$ cat config.mk
export PLATFORM = asap7
export DESIGN_NAME = dispatch_queue
export DESIGN_NICKNAME = d
export VERILOG_FILES = /design/src/rtl/dispatch_queue.sv
export SDC_FILE = /design/constraint.sdc
export NUM_CORES = 2
export LEC_CHECK = 0
export ABC_AREA = 1
export BUFFER_PORTS_ARGS = -buffer_cell BUFx2_ASAP7_75t_R
export CAP_MARGIN = 20
export CORE_ASPECT_RATIO = 0.9
export CORE_MARGIN = 1.5
export CORE_UTILIZATION = 50
export CORNER = WC
export DETAILED_ROUTE_END_ITERATION = 6
export GPL_TIMING_DRIVEN = 0
export HOLD_SLACK_MARGIN = 5.0
export PLACE_DENSITY = 0.69
export SYNTH_ARGS = -nofsm -noshare
export SYNTH_HDL_FRONTEND = slang
export SYNTH_SLANG_ARGS = --single-unit
export TNS_END_PERCENT = 10
$ cat constraint.sdc
# times in ps, capacitances in fF
create_clock -name clk -period 1010 [get_ports clk]
set_input_delay 0 -clock clk [delete_from_list [all_inputs] [get_ports clk]]
set_output_delay 0 -clock clk [all_outputs]
set_load 1 [all_outputs]
$ cat src/rtl/dispatch_queue.sv
// rtl/dispatch_queue.sv - in-order dispatch buffer between rename and inst_router with operand wakeup snooping
module dispatch_queue #(
    parameter int INST_ID_BITS = 6,
    parameter int PRN_BITS     = 6,
    parameter int MAX_OPERANDS = 3,
    parameter int FU_COUNT     = 4,
    parameter int FUC_BITS     = 2,
    parameter int DEPTH        = 8
) (
    input  logic                                               clk,
    input  logic                                               rst,
    input  logic                                               flush,
    input  logic                                               in_valid,
    output logic                                               in_ready,
    input  logic [INST_ID_BITS-1:0]                            in_inst_id,
    input  logic [31:0]                                        in_raw_instr,
    input  logic [63:0]                                        in_instr_pc,
    input  logic [FUC_BITS-1:0]                                in_fu_choice,
    input  logic [MAX_OPERANDS-1:0]                            in_prn_input_valid,
    input  logic [MAX_OPERANDS-1:0]                            in_prn_input_ready,
    input  logic [MAX_OPERANDS-1:0][PRN_BITS-1:0]              in_prn_input,
    input  logic [MAX_OPERANDS-1:0]                            in_prn_output_valid,
    input  logic [MAX_OPERANDS-1:0][PRN_BITS-1:0]              in_prn_output,
    input  logic [FU_COUNT-1:0][MAX_OPERANDS-1:0]              set_prn_ready,
    input  logic [FU_COUNT-1:0][MAX_OPERANDS-1:0][PRN_BITS-1:0] set_prn,
    input  logic [FU_COUNT-1:0]                                queue_ready,
    output logic                                               out_inst_valid,
    output logic [INST_ID_BITS-1:0]                            out_inst_id,
    output logic [31:0]                                        out_raw_instr,
    output logic [63:0]                                        out_instr_pc,
    output logic [FUC_BITS-1:0]                                out_fu_choice,
    output logic [MAX_OPERANDS-1:0]                            out_prn_input_valid,
    output logic [MAX_OPERANDS-1:0]                            out_prn_input_ready,
    output logic [MAX_OPERANDS-1:0][PRN_BITS-1:0]              out_prn_input,
    output logic [MAX_OPERANDS-1:0]                            out_prn_output_valid,
    output logic [MAX_OPERANDS-1:0][PRN_BITS-1:0]              out_prn_output,
    output logic [$clog2(DEPTH):0]                             occupancy
);
    localparam int PTR_BITS = $clog2(DEPTH);
    localparam int CNT_BITS = PTR_BITS + 1;

    logic [INST_ID_BITS-1:0]               id_q   [DEPTH];
    logic [31:0]                           raw_q  [DEPTH];
    logic [63:0]                           pc_q   [DEPTH];
    logic [FUC_BITS-1:0]                   fu_q   [DEPTH];
    logic [MAX_OPERANDS-1:0]               srcv_q [DEPTH];
    logic [MAX_OPERANDS-1:0]               rdy_q  [DEPTH];
    logic [MAX_OPERANDS-1:0][PRN_BITS-1:0] src_q  [DEPTH];
    logic [MAX_OPERANDS-1:0]               dstv_q [DEPTH];
    logic [MAX_OPERANDS-1:0][PRN_BITS-1:0] dst_q  [DEPTH];

    logic [PTR_BITS-1:0]     head, tail;
    logic [CNT_BITS-1:0]     count;
    logic                    head_fu_ok;
    logic                    push, pop;
    logic [MAX_OPERANDS-1:0] in_rdy_eff;

    function automatic logic bcast_hit(
        input logic [FU_COUNT-1:0][MAX_OPERANDS-1:0]               v,
        input logic [FU_COUNT-1:0][MAX_OPERANDS-1:0][PRN_BITS-1:0] p,
        input logic [PRN_BITS-1:0]                                 prn
    );
        logic h;
        h = 1'b0;
        for (int f = 0; f < FU_COUNT; f++)
            for (int k = 0; k < MAX_OPERANDS; k++)
                h = h | (v[f][k] && (p[f][k] == prn));
        return h;
    endfunction

    // FU selects beyond FU_COUNT match no queue and therefore never issue
    always_comb begin
        head_fu_ok = 1'b0;
        for (int f = 0; f < FU_COUNT; f++)
            if (fu_q[head] == FUC_BITS'(f))
                head_fu_ok = queue_ready[f];
    end

    assign in_ready       = (count != CNT_BITS'(DEPTH)) && !flush;
    assign out_inst_valid = (count != '0) && head_fu_ok && !flush;
    assign push           = in_valid && in_ready;
    assign pop            = out_inst_valid;
    assign occupancy      = count;

    always_comb begin
        in_rdy_eff          = '0;
        out_prn_input_ready = '0;
        for (int j = 0; j < MAX_OPERANDS; j++) begin
            in_rdy_eff[j] = in_prn_input_ready[j] |
                (in_prn_input_valid[j] & bcast_hit(set_prn_ready, set_prn, in_prn_input[j]));
            out_prn_input_ready[j] = rdy_q[head][j] |
                (srcv_q[head][j] & bcast_hit(set_prn_ready, set_prn, src_q[head][j]));
        end
    end

    assign out_inst_id          = id_q[head];
    assign out_raw_instr        = raw_q[head];
    assign out_instr_pc         = pc_q[head];
    assign out_fu_choice        = fu_q[head];
    assign out_prn_input_valid  = srcv_q[head];
    assign out_prn_input        = src_q[head];
    assign out_prn_output_valid = dstv_q[head];
    assign out_prn_output       = dst_q[head];

    always_ff @(posedge clk or posedge rst) begin
        if (rst) begin
            head  <= '0;
            tail  <= '0;
            count <= '0;
        end else if (flush) begin
            head  <= '0;
            tail  <= '0;
            count <= '0;
        end else begin
            if (push) tail <= tail + 1'b1;
            if (pop)  head <= head + 1'b1;
            if (push && !pop)      count <= count + 1'b1;
            else if (!push && pop) count <= count - 1'b1;
        end
    end

    // Payload needs no reset: occupancy alone decides which slots are live
    always_ff @(posedge clk) begin
        for (int i = 0; i < DEPTH; i++)
            for (int j = 0; j < MAX_OPERANDS; j++)
                if (srcv_q[i][j] && bcast_hit(set_prn_ready, set_prn, src_q[i][j]))
                    rdy_q[i][j] <= 1'b1;
        if (push) begin
            id_q[tail]   <= in_inst_id;
            raw_q[tail]  <= in_raw_instr;
            pc_q[tail]   <= in_instr_pc;
            fu_q[tail]   <= in_fu_choice;
            srcv_q[tail] <= in_prn_input_valid;
            rdy_q[tail]  <= in_rdy_eff;
            src_q[tail]  <= in_prn_input;
            dstv_q[tail] <= in_prn_output_valid;
            dst_q[tail]  <= in_prn_output;
        end
    end
endmodule

Word level (Yosys, flattened, before mapping) --
Memory sizes are Yosys's and may differ from the RTL's. Index checks and enable logic that the tools add are counted. Widths: inputs -> output; s select.
Storage, ports and cells: register bits after elaboration 10, memory bits (writable) 1192, bits of input ports 241, output and inout port bits 155, logic and storage cells 1181, memories kept 9
Operators by class: $add $sub $neg 4, eq/ne operators 364, multiplexer cells 61, bitwise gates (word level) 342, reduce and logical (&&, ||, !) cells 398
Memories:
- pc_q | words 8, width 64, rd ports 1, clocked after memory_dff 0, wr ports 1, RTL line 44 | logic [63:0] pc_q [DEPTH];
- raw_q | words 8, width 32, rd ports 1, clocked after memory_dff 0, wr ports 1, RTL line 43 | logic [31:0] raw_q [DEPTH];
- dst_q | words 8, width 18, rd ports 1, clocked after memory_dff 0, wr ports 1, RTL line 50 | logic [MAX_OPERANDS-1:0][PRN_BITS-1:0] dst_q [DEPTH];
- src_q | words 8, width 18, rd ports 9, clocked after memory_dff 0, wr ports 1, RTL line 48 | logic [MAX_OPERANDS-1:0][PRN_BITS-1:0] src_q [DEPTH];
- id_q | words 8, width 6, rd ports 1, clocked after memory_dff 0, wr ports 1, RTL line 42 | logic [INST_ID_BITS-1:0] id_q [DEPTH];
- dstv_q | words 8, width 3, rd ports 1, clocked after memory_dff 0, wr ports 1, RTL line 49 | logic [MAX_OPERANDS-1:0] dstv_q [DEPTH];
- 3 more memories
Operators with widths (count):
- $eq 6x6->1 | 360
- $logic_and 1x1->1 | 390
- $or 1x1->1 | 336
- $mux 1 | 54
- $mux 3 | 4
- $mux 4 | 3
- $add 3x1->3 const B | 2
- $and 1x1->1 | 6
- $add 4x1->4 const B | 1
- $eq 2x2->1 const B | 2
- $ne 4x4->1 const B | 1
- $reduce_bool 2->1 | 2
- $reduce_bool 4->1 | 1
- $sub 4x1->4 const B | 1
- $logic_not 1->1 | 3
- $reduce_bool 3->1 | 1
- $eq 2x1->1 const B | 1
- $logic_not 2->1 | 1

Depth between registers and ports, before layout --
An unclocked memory read counts as a cell.
depth in word-level cells 17, depth in mapped cells 17, mapped depth without buffers 15

Worst setup path after synthesis --
Ideal clock, no wire load.
path kind reg-to-reg, start register head[0], end register count[2], in the netlist occupancy[2], library setup time 39.9 ps, arrival 556.9 ps, setup slack 413.1 ps, cell stages (with the launch flop) 15, period minus slack after synthesis 596.9 ps, cell sequence DFFASRHQNx1 BUFx12f BUFx12f BUFx12f NAND2x2 NAND3x1 AOI21x1 NOR2x1 NAND2x1 NAND3x1 AOI21x1 FAx1 XOR2x2 XOR2x2 OAI22x1
Between the ends: longest elaborated chain between the ends 12, elaborated cells on any way between the ends 17
Ends and longest elaborated chain:
- start, declared | RTL line 52 | logic [PTR_BITS-1:0] head, tail;
- start signal, assigned | RTL line 116 | if (pop) head <= head + 1'b1;
- $mem_v2 8x2 (*)
- $logic_not 2->1 | RTL line 75 | if (fu_q[head] == FUC_BITS'(f))
- $mux 1 (3 in series) | RTL line 75
- $mux 1 (*) | RTL line 75
- $logic_and 1x1->1 (*) (2 in series) | RTL line 80 | assign out_inst_valid = (count != '0) && head_fu_ok && !flush;
- $logic_not 1->1 | RTL line 117 | if (push && !pop) count <= count + 1'b1;
- $logic_and 1x1->1 | RTL line 117
- $mux 4 | RTL line 117
- $mux 4 | RTL line 110 | end else if (flush) begin
- end signal, assigned | RTL line 117
- end signal, assigned | RTL line 118 | else if (!push && pop) count <= count - 1'b1;
- end, declared | RTL line 53 | logic [CNT_BITS-1:0] count;
Every way passes the cells marked *; elsewhere a longest branch is shown, timed or not. A chain may end at the register's enable or synchronous reset.

Worst setup path after layout --
start register head[2], end output port out_inst_id[1]
Between the ends: longest elaborated chain between the ends 1
Ends and longest elaborated chain:
- $mem_v2 8x6
- end, declared | RTL line 28 | output logic [INST_ID_BITS-1:0] out_inst_id,
No other way between the ends.

==> flow_summary_export.csv <==
group,metric,value,unit
sta,period_share,96.7,%
setup_path,max_stage_delay,101,ps
cts,clock_sinks,1202,
detailed_routing,wl,70.5,mm
sta,finClkSkew,16.2,ps
logic_synthesis,netlist_instances,10917,
setup_path,reg2reg_to,"head[0]$_DFFE_PP0P_",
global_route,grt_pass1_wl,88.6,mm
sta,tns,0,ps
detailed_routing,wl_m4,16.7,mm
worst_hold_path,hold_depth,6,
setup_path,worst_path_max_delay_cell,"BUFx2",
setup_path,crit_family,"buffers and inverters",
placed_design,dpl.hpwl,48.7,mm
setup_path,path_cells,"BUFx6f, BUFx3, BUFx3, BUFx3, BUFx2, BUFx2, BUFx2, AOI221x1, AOI22x1, BUFx2",
sta,setup_viol,0,
setup_path,reg2reg_depth,11,
setup_path,required,1010,ps
detailed_routing,wl_per_cell,5.51,um
cts,clockBufferDepth,3,
job,drv_cap,0,
global_route,use_m4,24.4,%
floorplan,rows,181,
detailed_routing,routed-wl-m3,25.2,mm
cts,htree_levels,3,
floorplan,chipWidth,57.5,um
placed_design,io_buffers,366,
setup_path,crit_path_end_kind,"primary output",
layout,multiInputGateArea,871,um^2
worst_hold_path,min_from,"in_raw_instr[0]",
detailed_routing,viasPerCell,10.6,
layout,antenna_cells,0,
sta,timing.final.max_slew_violations,73,
floorplan,io_pins,396,
power_and_ir_drop,combPwrFrac,55.9,%
layout,num-fill-cells,13818,
setup_path,cp.arrival,976,ps
worst_hold_path,hold_class,"in -> reg",
setup_path,cp_max_fo,10,
cts,clk_latency,146,ps
logic_synthesis,synthesis.yosys.warnings,1,
detailed_routing,drtIter0Drc,4820,
detailed_routing,drtPass1Iterations,7,
power_and_ir_drop,clock_power_share,16.1,%
sta,worstMarginPinSlew,387,ps
power_and_ir_drop,switchingPower,2.77,mW
power_and_ir_drop,p_total,6.94,mW
logic_synthesis,ys_ff_latch,1202,
floorplan,core_area,2660,um^2
setup_path,rr_startpoint,"head[0]$_DFFE_PP0P_",
layout,regArea,351,um^2
sta,post-route-min-period,976,ps
logic_synthesis,netlist_area,1330,um^2
logic_synthesis,ys_top_cells_by_area,"DFFHQNx1, AO21x1, NOR2x1, XNOR2x2, XOR2x2",
layout,drive_gt1_share,32.2,%
floorplan,die-area,2990,um^2
setup_path,crit_top_cell,"BUFx2",
cts,root_buffer,"BUFx16f",
floorplan,start_util,50.2,%
outcome,status,"complete, but fails checks",
global_route,grt_max_degree,26,
sta,relSlewSlack,-20.9,%
global_route,grt_overflow,0,
cts,post-cts-setup-buffers,0,
cts,cts_hold_buf,807,
layout,synthToLayoutAreaGrowth,10.8,%
sta,rsz0062_at_grt,"false",
power_and_ir_drop,switching_share,39.9,%
sta,max_freq,1020,MHz
global_route,grt_pass1_vias,107061,
logic_synthesis,synth_cell_types,44,
placed_design,finalWeightedCongestion,0.910,
layout,fin_nets,12416,
logic_synthesis,synth_area_per_cell,0.122,um^2
logic_synthesis,synth_top_area_share,26.1,%
detailed_routing,post-route-drc-count,0,
global_route,track_usage,26.6,%
global_route,grt.busiest_layer,"M2",
cts,clk_pin_slew,24,ps
power_and_ir_drop,power_leakage,17300,nW
outcome,violations,"slew limit",
global_route,use_m3,40.9,%
logic_synthesis,yosysTopAreaCell,"DFFHQNx1",
sta,hold_viol_final,0,
cts,tritoncts,"built",
global_route,grt_use_m2,50.5,%
detailed_routing,wl_m2,18.3,mm
cts,cts_made_buffers,71,
detailed_routing,num_vias,135350,
power_and_ir_drop,cell_internal_pwr,4.16,mW
setup_path,reg2reg_slack,212,ps
floorplan,die-height,52.0,um
worst_hold_path,whs_endpoint,"raw_q[1][0]$_DFFE_PP_",
setup_path,timing.critical_path.buf_inv,8,
power_and_ir_drop,max-vdd-ir-drop,2.93,mV
setup_path,path_class,"reg -> out",
setup_path,crit_path_start_kind,"register",
power_and_ir_drop,pwr-share-seq,28.0,%
power_and_ir_drop,p_per_area,4690,nW/um^2
logic_synthesis,synth_seq_area_share,26.3,%
cts,cts-resized-gates,0,
detailed_routing,ant_nets,0,
==> worst reg2reg max path: cells and delay by family (launching register included) <==
family          cells  stage delay (ps)
buf+inv             9              586
flops               1              104
compound gates      1               48
simple gates        1               33
==> state kept, by name (all words and copies together), names as in the netlist <==
name and count:
pc_q 512, dstv_q 24, src_q 144, dst_q 144, srcv_q 24, raw_q 256
occupancy 4, head 3, fu_q 16, id_q 48, tail 3, rdy_q 24
==> metal layers <==
metal / up-vias / part of all wire (%)
M4: 5922 / 24
M5: 2027 / 9.7
M3: 19423 / 36
M2: 67969 / 26
M1: 39714 / -
M7: - / 0.64
M6: 295 / 4.2
==> logic make-up after synthesis <==
logic type	Yosys count	synth area share (%)
xor gates and xnor gates	1085	13.0
buffers and inverters	1708	8.35
adders and majority gates	1	0.0153
DFF	1202	26.3
and+or+nand+nor	3050	21.4
AOI/OAI and AO/OA	3870	30.9
other	1	0.00328
==> power by group through the flow <==
stage / Sequential [mW] / Combinational, mW / Clock (mW)
finish: 1.95 / 3.88 / 1.12
global route: 1.95 / 3.90 / 1.14
CTS: 1.94 / 3.73 / 1.10
detailed placement: 1.97 / 3.65 / 0
global placement: 1.97 / 3.62 / 0
floorplan: 1.93 / 2.87 / 0
==> area by class of cell <==
type                            instances  area share (%)
Inverter                              600            1.79
Timing Repair Buffer                 1175            5.80
Tap cell                              545            1.07
Tie cell                               10          0.0296
Sequential cell                      1202            23.8
Clock inverter                         25           0.370
Multi-Input combinational cell       8006            58.9
Clock buffer                          106            2.51
Buffer                               1108            5.75
==> cells in the mapped netlist, drive strengths merged <==
master / n
AND4: 41
AO21: 2051
AOI22: 194
OA211: 61
AO221: 46
OAI22: 49
OR5: 22
FA: 1
NAND2: 576
OA22: 9
AO22: 425
OAI21: 293
AND2: 59
AND5: 69
DFFHQN: 1192
AOI211: 9
AOI21: 335
NOR2: 1608
AOI221: 102
OR4: 147
INV: 600
XNOR2: 572
TIEHI: 1
NAND3: 133
NOR3: 33
OR3: 237
BUF: 1108
XOR2: 513
AO32: 13
OA21: 283
AND3: 123
OR2: 2
DFFASRHQN: 10
==> layout by cell type, fill, tap and decap left out, types with 237 or more instances in the layout <==
cell and n:
BUFx2 2191, AO21x1 2051, NOR2x1 1601, DFFHQNx1 1192
INVx1 592, XNOR2x2 572, NAND2x1 564, XOR2x2 513
AO22x1 425, AOI21x1 335, OAI21x1 293, OA21x2 283
OR3x1 237
==> stage by stage <==
step	util (%)	area (um^2)	setup WS (ps)	instances	hold slack, ps
floorplan	-	1330	413	10926	-8.36
global placement	51.8	1380	213	11837	42.8
detailed placement	51.8	1380	212	11839	42.2
CTS	55.6	1480	48.6	12777	5.05
global route	55.6	1480	25.1	12777	15.0
finish	55.6	1480	33.7	12777	24.5
==> worst max-delay path by stage <==
stage / slack, ps / cells after the start / end / from
after floorplan: 413 / 14 / occupancy[2]$_DFFE_PP0P_ / head[0]$_DFFE_PP0P_
after global routing: 25 / 10 / out_inst_id[3] / head[2]$_DFFE_PP0P_
after detailed placement: 212 / 10 / out_inst_id[3] / head[2]$_DFFE_PP0P_
final: 34 / 10 / out_inst_id[1] / head[2]$_DFFE_PP0P_
after CTS: 49 / 10 / out_inst_id[3] / head[2]$_DFFE_PP0P_
after global placement: 213 / 10 / out_inst_id[3] / head[2]$_DFFE_PP0P_
Power figures use the tool's default switching activity.
